===== src/rtl/obuf_read_controller_if.sv =====
// obuf_read_controller_if: control, RAM read and output-stream signals of the output-buffer drain controller.
interface obuf_read_controller_if #(
  parameter int RAM_O_SIZE = 256,
  parameter int ARRAY_M = 8,
  parameter int DATA_WIDTH = 16
);
  localparam int ADDR_WIDTH = $clog2(RAM_O_SIZE);
  localparam int ADDR_SET_WIDTH = ADDR_WIDTH * ARRAY_M;
  logic start;
  logic [ADDR_WIDTH-1:0] base_addr;
  logic [ADDR_WIDTH:0] num_rows;
  logic [$clog2(ARRAY_M):0] num_cols;
  logic [ADDR_SET_WIDTH-1:0] addr_set;
  logic [ARRAY_M-1:0] enable_set;
  logic [ARRAY_M*DATA_WIDTH-1:0] rd_data_set;
  logic [ARRAY_M*DATA_WIDTH-1:0] out_data;
  logic out_valid;
  logic out_ready;
  logic out_last;
  logic busy;
  logic done;
  modport master (
    input start, base_addr, num_rows, num_cols, rd_data_set, out_ready,
    output addr_set, enable_set, out_data, out_valid, out_last, busy, done
  );
  modport slave (
    output start, base_addr, num_rows, num_cols, rd_data_set, out_ready,
    input addr_set, enable_set, out_data, out_valid, out_last, busy, done
  );
endinterface


===== src/rtl/obuf_read_controller.sv =====
// obuf_read_controller: drains rows of the output RAM into a ready/valid stream through a 2-entry FIFO.
module obuf_read_controller #(
  parameter int RAM_O_SIZE = 256,
  parameter int ARRAY_M = 8,
  parameter int DATA_WIDTH = 16,
  parameter int ADDR_WIDTH = $clog2(RAM_O_SIZE),
  parameter int ADDR_SET_WIDTH = ADDR_WIDTH * ARRAY_M
) (
  input logic clk,
  input logic reset,
  obuf_read_controller_if.master bus
);
  localparam int CW = $clog2(ARRAY_M) + 1;
  localparam int LW = ARRAY_M * DATA_WIDTH;
  localparam logic [CW-1:0] M_C = CW'(ARRAY_M);
  localparam logic [ADDR_WIDTH:0] ONE = 1;
  typedef enum logic [1:0] {IDLE, READ, DRAIN, DONE} state_t;
  state_t state, state_n;
  logic [ADDR_WIDTH:0] row_cnt, rows_q;
  logic [ADDR_WIDTH-1:0] base_q, addr;
  logic [ADDR_SET_WIDTH-1:0] addr_rep;
  logic [CW-1:0] cols_q;
  logic [ARRAY_M-1:0] lane_mask;
  logic inflight, inflight_last;
  logic [LW-1:0] fifo_data [2];
  logic [1:0] fifo_last;
  logic wr_ptr, rd_ptr;
  logic [1:0] count;
  logic [2:0] occ;
  logic pop, issue, last_issue;
  logic [LW-1:0] wdata;
  assign lane_mask = ~({ARRAY_M{1'b1}} << cols_q);
  assign addr = base_q + row_cnt[ADDR_WIDTH-1:0];
  assign addr_rep = {ARRAY_M{addr}};
  assign bus.out_valid = count != 2'd0;
  assign pop = bus.out_valid & bus.out_ready;
  // rows in flight or buffered, less the one leaving this cycle, must leave room in the FIFO
  assign occ = {1'b0, count} + {2'b0, inflight};
  assign issue = state == READ && occ < (pop ? 3'd3 : 3'd2);
  assign last_issue = issue && row_cnt == rows_q - ONE;
  assign bus.enable_set = issue ? lane_mask : '0;
  assign bus.addr_set = issue ? addr_rep : '0;
  assign bus.out_data = fifo_data[rd_ptr];
  assign bus.out_last = bus.out_valid & fifo_last[rd_ptr];
  assign bus.busy = state != IDLE;
  assign bus.done = state == DONE;
  for (genvar i = 0; i < ARRAY_M; i++) begin : g_lane
    assign wdata[i*DATA_WIDTH +: DATA_WIDTH] = lane_mask[i] ? bus.rd_data_set[i*DATA_WIDTH +: DATA_WIDTH] : '0;
  end
  always_ff @(posedge clk or negedge reset)
    if (!reset) state <= IDLE;
    else state <= state_n;
  always_comb begin
    state_n = state;
    case (state)
      IDLE: if (bus.start) state_n = bus.num_rows == '0 ? DONE : READ;
      READ: if (last_issue) state_n = DRAIN;
      DRAIN: if (pop && bus.out_last) state_n = DONE;
      default: state_n = IDLE;
    endcase
  end
  always_ff @(posedge clk or negedge reset)
    if (!reset) begin
      row_cnt <= '0;
      rows_q <= '0;
      base_q <= '0;
      cols_q <= '0;
      inflight <= 1'b0;
      inflight_last <= 1'b0;
      fifo_data[0] <= '0;
      fifo_data[1] <= '0;
      fifo_last <= '0;
      wr_ptr <= 1'b0;
      rd_ptr <= 1'b0;
      count <= '0;
    end else begin
      if (state == IDLE && bus.start) begin
        base_q <= bus.base_addr;
        rows_q <= bus.num_rows;
        cols_q <= bus.num_cols > M_C ? M_C : bus.num_cols;
        row_cnt <= '0;
      end else if (issue) row_cnt <= row_cnt + ONE;
      inflight <= issue;
      inflight_last <= last_issue;
      if (inflight) begin
        fifo_data[wr_ptr] <= wdata;
        fifo_last[wr_ptr] <= inflight_last;
        wr_ptr <= ~wr_ptr;
      end
      if (pop) rd_ptr <= ~rd_ptr;
      count <= count + {1'b0, inflight} - {1'b0, pop};
    end
endmodule


===== src/flat_wrapper.sv =====
// flat-port wrapper written by rule: the top's interface ports become plain ports
module obuf_read_controller_flat 
#(
  parameter int RAM_O_SIZE = 256,
  parameter int ARRAY_M = 8,
  parameter int DATA_WIDTH = 16,
  parameter int ADDR_WIDTH = $clog2(RAM_O_SIZE),
  parameter int ADDR_SET_WIDTH = ADDR_WIDTH * ARRAY_M
)
  (clk, reset, bus_start, bus_base_addr, bus_num_rows, bus_num_cols, bus_rd_data_set, bus_out_ready, bus_addr_set, bus_enable_set, bus_out_data, bus_out_valid, bus_out_last, bus_busy, bus_done);
  obuf_read_controller_if #(.RAM_O_SIZE(RAM_O_SIZE), .ARRAY_M(ARRAY_M), .DATA_WIDTH(DATA_WIDTH)) bus_i ();
  input logic clk;
  input logic reset;
  input wire logic [$bits(bus_i.start)-1:0] bus_start;
  input wire logic [$bits(bus_i.base_addr)-1:0] bus_base_addr;
  input wire logic [$bits(bus_i.num_rows)-1:0] bus_num_rows;
  input wire logic [$bits(bus_i.num_cols)-1:0] bus_num_cols;
  input wire logic [$bits(bus_i.rd_data_set)-1:0] bus_rd_data_set;
  input wire logic [$bits(bus_i.out_ready)-1:0] bus_out_ready;
  output wire logic [$bits(bus_i.addr_set)-1:0] bus_addr_set;
  output wire logic [$bits(bus_i.enable_set)-1:0] bus_enable_set;
  output wire logic [$bits(bus_i.out_data)-1:0] bus_out_data;
  output wire logic [$bits(bus_i.out_valid)-1:0] bus_out_valid;
  output wire logic [$bits(bus_i.out_last)-1:0] bus_out_last;
  output wire logic [$bits(bus_i.busy)-1:0] bus_busy;
  output wire logic [$bits(bus_i.done)-1:0] bus_done;
  assign bus_i.start = bus_start;
  assign bus_i.base_addr = bus_base_addr;
  assign bus_i.num_rows = bus_num_rows;
  assign bus_i.num_cols = bus_num_cols;
  assign bus_i.rd_data_set = bus_rd_data_set;
  assign bus_i.out_ready = bus_out_ready;
  assign bus_addr_set = bus_i.addr_set;
  assign bus_enable_set = bus_i.enable_set;
  assign bus_out_data = bus_i.out_data;
  assign bus_out_valid = bus_i.out_valid;
  assign bus_out_last = bus_i.out_last;
  assign bus_busy = bus_i.busy;
  assign bus_done = bus_i.done;
  obuf_read_controller #(.RAM_O_SIZE(RAM_O_SIZE), .ARRAY_M(ARRAY_M), .DATA_WIDTH(DATA_WIDTH), .ADDR_WIDTH(ADDR_WIDTH), .ADDR_SET_WIDTH(ADDR_SET_WIDTH)) u_core (.clk(clk), .reset(reset), .bus(bus_i));
endmodule

===== config.mk =====
export PLATFORM = asap7
export DESIGN_NAME = obuf_read_controller_flat
export DESIGN_NICKNAME = d
export VERILOG_FILES = /design/src/rtl/obuf_read_controller_if.sv /design/src/rtl/obuf_read_controller.sv /design/src/flat_wrapper.sv
export SDC_FILE = /design/constraint.sdc
export NUM_CORES = 1
export LEC_CHECK = 0
export ABC_AREA = 1
export BUFFER_PORTS_ARGS = -buffer_cell BUFx2_ASAP7_75t_R
export CAP_MARGIN = 20
export CORE_ASPECT_RATIO = 1.1
export CORE_MARGIN = 1.5
export CORE_UTILIZATION = 50
export CORNER = BC
export CTS_BUF_LIST = BUFx8_ASAP7_75t_R
export DETAILED_ROUTE_END_ITERATION = 8
export HOLD_SLACK_MARGIN = 12.0
export PLACE_DENSITY = 0.75
export RECOVER_POWER = 100
export SLEW_MARGIN = 30
export SYNTH_ARGS = -nofsm -noshare
export SYNTH_HDL_FRONTEND = slang
export SYNTH_SLANG_ARGS = --single-unit

===== constraint.sdc =====
# times in ps, capacitances in fF
create_clock -name clk -period 670 [get_ports clk]
set_clock_uncertainty 20 [all_clocks]
set_input_delay 33.5 -clock clk [delete_from_list [all_inputs] [get_ports clk]]
set_output_delay 33.5 -clock clk [all_outputs]
set_load 1 [all_outputs]

==> flow_metrics.env, run 1 <==
export IMPL_wirelength_mm=7.269
export IMPL_cp_required_ps=700
export IMPL_grt_overflow=0
export IMPL_dr_pass1_iters=4
export IMPL_startpoint_type="register"
export IMPL_die_area_um2=599.3
export IMPL_clockBufferDepth=3
export IMPL_cts_tree="done"
export IMPL_hold_start="bus_out_ready"
export IMPL_violations="capacitance limit, slew limit"
export IMPL_final_common_cell="BUFx2"
export IMPL_ys_seq_elements=296
export IMPL_leakage_nw=165.8
export IMPL_yosysTopAreaCellShare_pct=48.64
export IMPL_synthAdderAreaFrac_pct=0.3540
export IMPL_numCtsBuffers=36
export IMPL_yosysUniqueCellTypes=36
export IMPL_ys_seq_area_share_pct=48.64
export IMPL_critPathMaxFanout=33
export IMPL_arrival_ps=512
export IMPL_num_vias=22465
export IMPL_cts_setup_buffers=0
export IMPL_max_freq_ghz=2.074
export IMPL_syn_inst=1776
export IMPL_place_area_um2=262.5
export IMPL_hold_buffers=499
export IMPL_finalCriticalPeriod_ps=482.2
export IMPL_fillers=1864
export IMPL_clock_sinks=296
export IMPL_timing_worst_setup_path_type="register to register"
export IMPL_port_buffers=356
export IMPL_finalMaxSlewViolations=131
export IMPL_post_route_period_util_pct=71.97
export IMPL_synth_area_um2=230.7
export IMPL_critPathCaptureType="register"
export IMPL_h_tree_depth=2
export IMPL_drt_iter0_drc=619
export IMPL_tns_ps=0
export IMPL_path_clk_slew_ps=12
export IMPL_synth_comb_area_leader="simple AND/OR/NAND/NOR gates"
export IMPL_drive_gt1_share_pct=42.01
export IMPL_wl_per_cell_um=2.155
export IMPL_worst_pin_slew_ps=628.2
export IMPL_ys_warn_count=1
export IMPL_hold_viol=0
export IMPL_die_h_um=25.53
export IMPL_n_antenna_cell=0
export IMPL_dp_final_hpwl_mm=3.780
export IMPL_synth_ff_type="DFFASRHQNx1"
export IMPL_grt_max_degree=131
export IMPL_final_cell_mix="1254 x BUFx2, 415 x AO21x1, 318 x INVx1, 296 x DFFASRHQNx1, 296 x TIEHIx1"
export IMPL_die_w_um=23.48
export IMPL_syn_avg_cell_area_um2=0.1299
export IMPL_layout_nets=3342
export IMPL_core_region_area_um2=453.1
export IMPL_io_pins=357
export IMPL_grt_pass1_vias=18759
export IMPL_grtUsageTotal_pct=12.29
export IMPL_p_per_area_nw_per_um2=11970
export IMPL_place_gp_congestion=0.5810
export IMPL_slew_headroom_pct=-96.33
export IMPL_hold_class="input port to register"
export IMPL_drv_cap=1
export IMPL_area_growth_pct=45.55
export IMPL_drc=0
export IMPL_yosysTopAreaCell="DFFASRHQNx1"
export IMPL_synth_simple_area_share_pct=20.06
export IMPL_synth_compound_area_share_pct=18.06
export IMPL_cts_root_buf="BUFx8"
export IMPL_start_util_pct=50.91
export IMPL_design_area_um2=335.7
export IMPL_synth_xor_area_share_pct=1.056
export IMPL_grt_pass1_wl_mm=9.684
export IMPL_synthArstFlopShare_pct=100.0
export IMPL_via_per_inst=6.660
export IMPL_rows=82
export IMPL_rsz0062_at_grt="no"
export IMPL_cp_startpoint="u_core.cols_q[3]$_DFFE_PN0P_"
export IMPL_detail_route_antenna_nets=0
export IMPL_synth_area_leaders="DFFASRHQNx1 49%, AO21x1 16%, AND3x1 10%"
export IMPL_outcome="finished, violations left"
export IMPL_worstSkewPairLatency_ps=64
export IMPL_setup_viol=0
export IMPL_r2r_start="u_core.cols_q[3]$_DFFE_PN0P_"
export IMPL_holdWs_ps=14.31
export IMPL_vdd_drop_max_v=0.006178
[sequential cells by signal, summed over array words and instances, names as in the netlist, 2 cells and up]
name	count
u_core.rows_q	9
u_core.fifo_last	2
u_core.cols_q	4
u_core.base_q	8
u_core.count	2
u_core.row_cnt	9
u_core.state	2
u_core.fifo_data	256
[metrics by stage]
stage | cells | setup slack [ps] | total power, mW | utilization (%)
floorplan | 2071 | 350.8 | 2.685 | -
global placement | 2419 | 316.3 | 3.043 | 57.86
detailed placement | 2420 | 312.1 | 3.066 | 57.93
CTS | 2981 | 241.7 | 3.796 | 67.87
global route | 3373 | 179.6 | 4.133 | 74.10
finish | 3373 | 187.8 | 4.020 | 74.10
[power by group]
part	switching, mW	internal (mW)
Combinational	1.15	1.12
Sequential	0.196	1.01
Clock	0.245	0.302
Total	1.59	2.43
[cell type report]
| cell class | instances | area (µm²) | area share, % |
|---|---|---|---|
| Clock buffer | 44 | 7.698 | 2.293 |
| Inverter | 307 | 13.62 | 4.056 |
| Sequential cell | 296 | 112.2 | 33.42 |
| Multi-Input combinational cell | 989 | 91.10 | 27.13 |
| Tap cell | 164 | 4.782 | 1.424 |
| Tie cell | 296 | 12.95 | 3.856 |
| Timing Repair Buffer | 1259 | 92.55 | 27.57 |
| Clock inverter | 18 | 0.8456 | 0.2519 |
[final timing paths]
kind | depth (start not counted) | to | slack, ps
worst max-delay path | 9 | u_core.fifo_data[237]$_DFFE_PN0P_ | 188
worst min-delay path | 6 | u_core.count[1]$_DFF_PN0_ | 14
worst max register to register | 9 | u_core.fifo_data[237]$_DFFE_PN0P_ | 188
worst min register to register | 2 | u_core.fifo_last[1]$_DFFE_PN0P_ | 27
max in group asynchronous | 8 | u_core.fifo_data[156]$_DFFE_PN0P_ | 399
min in group asynchronous | 7 | u_core.fifo_data[117]$_DFFE_PN0P_ | 54
[layer usage]
layer	up-vias	global-route usage, %	wire length, µm	share of wire [%]
M1	8129	-	-	-
M2	11687	26.55	2039	28
M3	2313	25.45	3739	51
M4	328	4.577	1148	16
M5	4	3.638	331	4.6
M6	4	0	0	0
M7	-	0.08440	9	0.12
[cells by family after synthesis]
kind of cell	after synthesis
AOI/OAI and AO/OA	460
adders and majority gates	4
buffers and inverters	490
xor gates and xnor gates	15
other	1
and+or+nand+nor	510
DFF	296
[critical path: stages (launching register included)]
cell,delay (ps)
DFFASRHQNx1,57
INVx1,76
AO21x1,90
INVx1,31
AO21x1,29
INVx1,76
AND3x1,36
BUFx2,15
AO21x1,12
BUFx2,15
[synthesized netlist by cell type (all sizes together) (7+ instances only)]
| library cell | number |
|---|---|
| AND2 | 9 |
| AND3 | 268 |
| AO21 | 415 |
| AOI21 | 19 |
| BUF | 183 |
| DFFASRHQN | 296 |
| INV | 307 |
| NAND2 | 28 |
| NAND3 | 11 |
| NOR2 | 184 |
| OA21 | 7 |
| OAI21 | 12 |
| XOR2 | 11 |
No activity file was read; power rests on OpenSTA's default activity.
==> run 2: changes to the inputs <==
==> constraint.sdc (replaced) <==
# times in ps, capacitances in fF
create_clock -name clk -period 490 [get_ports clk]
set_clock_uncertainty 20 [all_clocks]
set_input_delay 24.5 -clock clk [delete_from_list [all_inputs] [get_ports clk]]
set_output_delay 24.5 -clock clk [all_outputs]
set_load 1 [all_outputs]
==> run 2 against run 1 <==
Effect of this change: the flow still finishes with violations (capacitance limit, slew limit); utilization up 1.8 points; power rose by 37%; worst setup slack worse by 120 ps; final cell count rose by 3.1%; sequential power grew 38%; largest cell class unchanged; clock power grew 31%; clock-buffer cell count decreased by 4; wire length increased by 5.7%; worst hold slack lost 2.4 ps.
==> flow_metrics.env, run 2 (synthesis gave the netlist of run 1 again) <==
export IMPL_hold_viol=0
export IMPL_r2r_start="u_core.inflight$_DFF_PN0_"
export IMPL_rows=82
export IMPL_grt_pass1_wl_mm=9.974
export IMPL_grt_pass1_vias=19005
export IMPL_top_regs="u_core.fifo_data: 256 flops, u_core.row_cnt: 9 flops, u_core.rows_q: 9 flops"
export IMPL_p_per_area_nw_per_um2=16020
export IMPL_max_freq_ghz=2.380
export IMPL_detail_route_antenna_nets=0
export IMPL_dr_pass1_iters=6
export IMPL_critPathCaptureType="register"
export IMPL_clockBufferDepth=3
export IMPL_hold_buffers=499
export IMPL_final_cell_mix="1365 x BUFx2, 415 x AO21x1, 307 x INVx1, 296 x DFFASRHQNx1, 296 x TIEHIx1"
export IMPL_hold_depth=7
export IMPL_grt_max_degree=131
export IMPL_die_w_um=23.48
export IMPL_tns_ps=0
export IMPL_finalPower_mw=5.506
export IMPL_worstSkewPairLatency_ps=64
export IMPL_holdWs_ps=11.93
export IMPL_numCtsBuffers=36
export IMPL_final_core_util_pct=75.85
export IMPL_h_tree_depth=2
export IMPL_hold_start="bus_rd_data_set[67]"
export IMPL_place_gp_congestion=0.5650
export IMPL_violations="capacitance limit, slew limit"
export IMPL_slew_headroom_pct=-51.88
export IMPL_path_clk_slew_ps=12
export IMPL_drive_gt1_share_pct=44.19
export IMPL_cp_required_ps=518
export IMPL_via_per_inst=6.671
export IMPL_worst_pin_slew_ps=486.0
export IMPL_rsz0062_at_grt="no"
export IMPL_grt_overflow=0
export IMPL_drv_cap=2
export IMPL_critPathMaxFanout=130
export IMPL_die_h_um=25.53
export IMPL_io_pins=357
export IMPL_area_growth_pct=49.00
export IMPL_start_util_pct=50.91
export IMPL_cts_tree="done"
export IMPL_finalCriticalPeriod_ps=420.1
export IMPL_outcome="finished, violations left"
export IMPL_wl_per_cell_um=2.208
export IMPL_hold_end="u_core.fifo_data[195]$_DFFE_PN0P_"
export IMPL_finalMaxSlewViolations=262
export IMPL_drt_iter0_drc=639
export IMPL_arrival_ps=448
export IMPL_wirelength_mm=7.681
export IMPL_leakage_nw=170.6
export IMPL_post_route_period_util_pct=85.74
export IMPL_clock_sinks=296
export IMPL_rr_worst_depth=6
export IMPL_startpoint_type="register"
export IMPL_reg2reg_to="u_core.fifo_data[159]$_DFFE_PN0P_"
export IMPL_grtUsageTotal_pct=12.65
export IMPL_cts_setup_buffers=0
export IMPL_regMostFlops="u_core.fifo_data"
export IMPL_fillers=1794
export IMPL_die_area_um2=599.3
export IMPL_largest_register_ffs=256
export IMPL_hold_class="input port to register"
export IMPL_setup_ws_ps=69.85
export IMPL_setup_viol=0
export IMPL_cts_root_buf="BUFx8"
export IMPL_final_common_cell="BUFx2"
export IMPL_n_antenna_cell=0
export IMPL_timing_worst_setup_path_type="register to register"
export IMPL_pre_cts_ws_ps=161.0
export IMPL_layout_nets=3455
export IMPL_port_buffers=356
export IMPL_core_region_area_um2=453.1
export IMPL_vdd_drop_max_v=0.007909
export IMPL_dp_final_hpwl_mm=3.946
export IMPL_drc=0
export IMPL_num_vias=23208
export IMPL_reg2reg_slack_ps=70
run 2: cell count changes in the layout (fill, tap and decap cells not counted):
cell          change
BUFx2           +111
INVx1            -11
INVx2             +5
BUFx8             -4
INVx3             +2
BUFx4             +1
BUFx6f            +1
CKINVDCx6p67      +1
run 2: area by class of cell:
| type | instances | area [µm²] | share of cell area [%] |
|---|---|---|---|
| Clock inverter | 15 | 1.108 | 0.3224 |
| Tie cell | 296 | 12.95 | 3.767 |
| Timing Repair Buffer | 1372 | 100.9 | 29.36 |
| Sequential cell | 296 | 112.2 | 32.65 |
| Tap cell | 164 | 4.782 | 1.391 |
| Inverter | 307 | 13.66 | 3.975 |
| Clock buffer | 40 | 6.998 | 2.036 |
| Multi-Input combinational cell | 989 | 91.10 | 26.50 |
run 2: layer usage:
metal	wire (µm)	part of all wire, %	up-vias	GRT usage (%)
M2	2136	28	12082	27.30
M3	3933	51	2463	26.35
M5	332	4.3	4	3.645
M4	1275	17	312	4.679
M1	-	-	8347	-
M7	0	0	-	0
M6	4	0.052	0	0
run 2: where the power goes:
group          switching, mW  internal, mW  total (mW)
Combinational           1.59          1.55        3.14
Sequential             0.278          1.37        1.65
Clock                  0.337         0.379       0.715
Total                   2.20          3.30        5.51
run 2: critical path: stages (launching register included):
cell         delay (ps)
DFFASRHQNx1          66
NOR2x2               15
BUFx2               133
AND3x1               37
BUFx2                15
AO21x1               10
BUFx2                13
run 2: how the worst max path moves through the flow:
stage                                   from                                 to  slack (ps)  depth (start not counted)
5_1_grt            u_core.inflight$_DFF_PN0_  u_core.fifo_data[194]$_DFFE_PN0P_          72                          6
2_1_floorplan  u_core.row_cnt[0]$_DFFE_PN0P_                   bus_addr_set[15]         180                         14
3_3_place_gp    u_core.cols_q[3]$_DFFE_PN0P_  u_core.fifo_data[108]$_DFFE_PN0P_         166                          7
4_1_cts        u_core.row_cnt[0]$_DFFE_PN0P_                   bus_addr_set[39]          99                         12
3_5_place_dp    u_core.cols_q[3]$_DFFE_PN0P_  u_core.fifo_data[238]$_DFFE_PN0P_         161                          7
6_report           u_core.inflight$_DFF_PN0_  u_core.fifo_data[159]$_DFFE_PN0P_          70                          6
run 2: through the flow:
stage	instance area, µm²	cells
global placement	262.8	2425
CTS	308.3	2982
floorplan	243.6	2071
global route	343.7	3479
detailed placement	263.7	2428
finish	343.7	3479
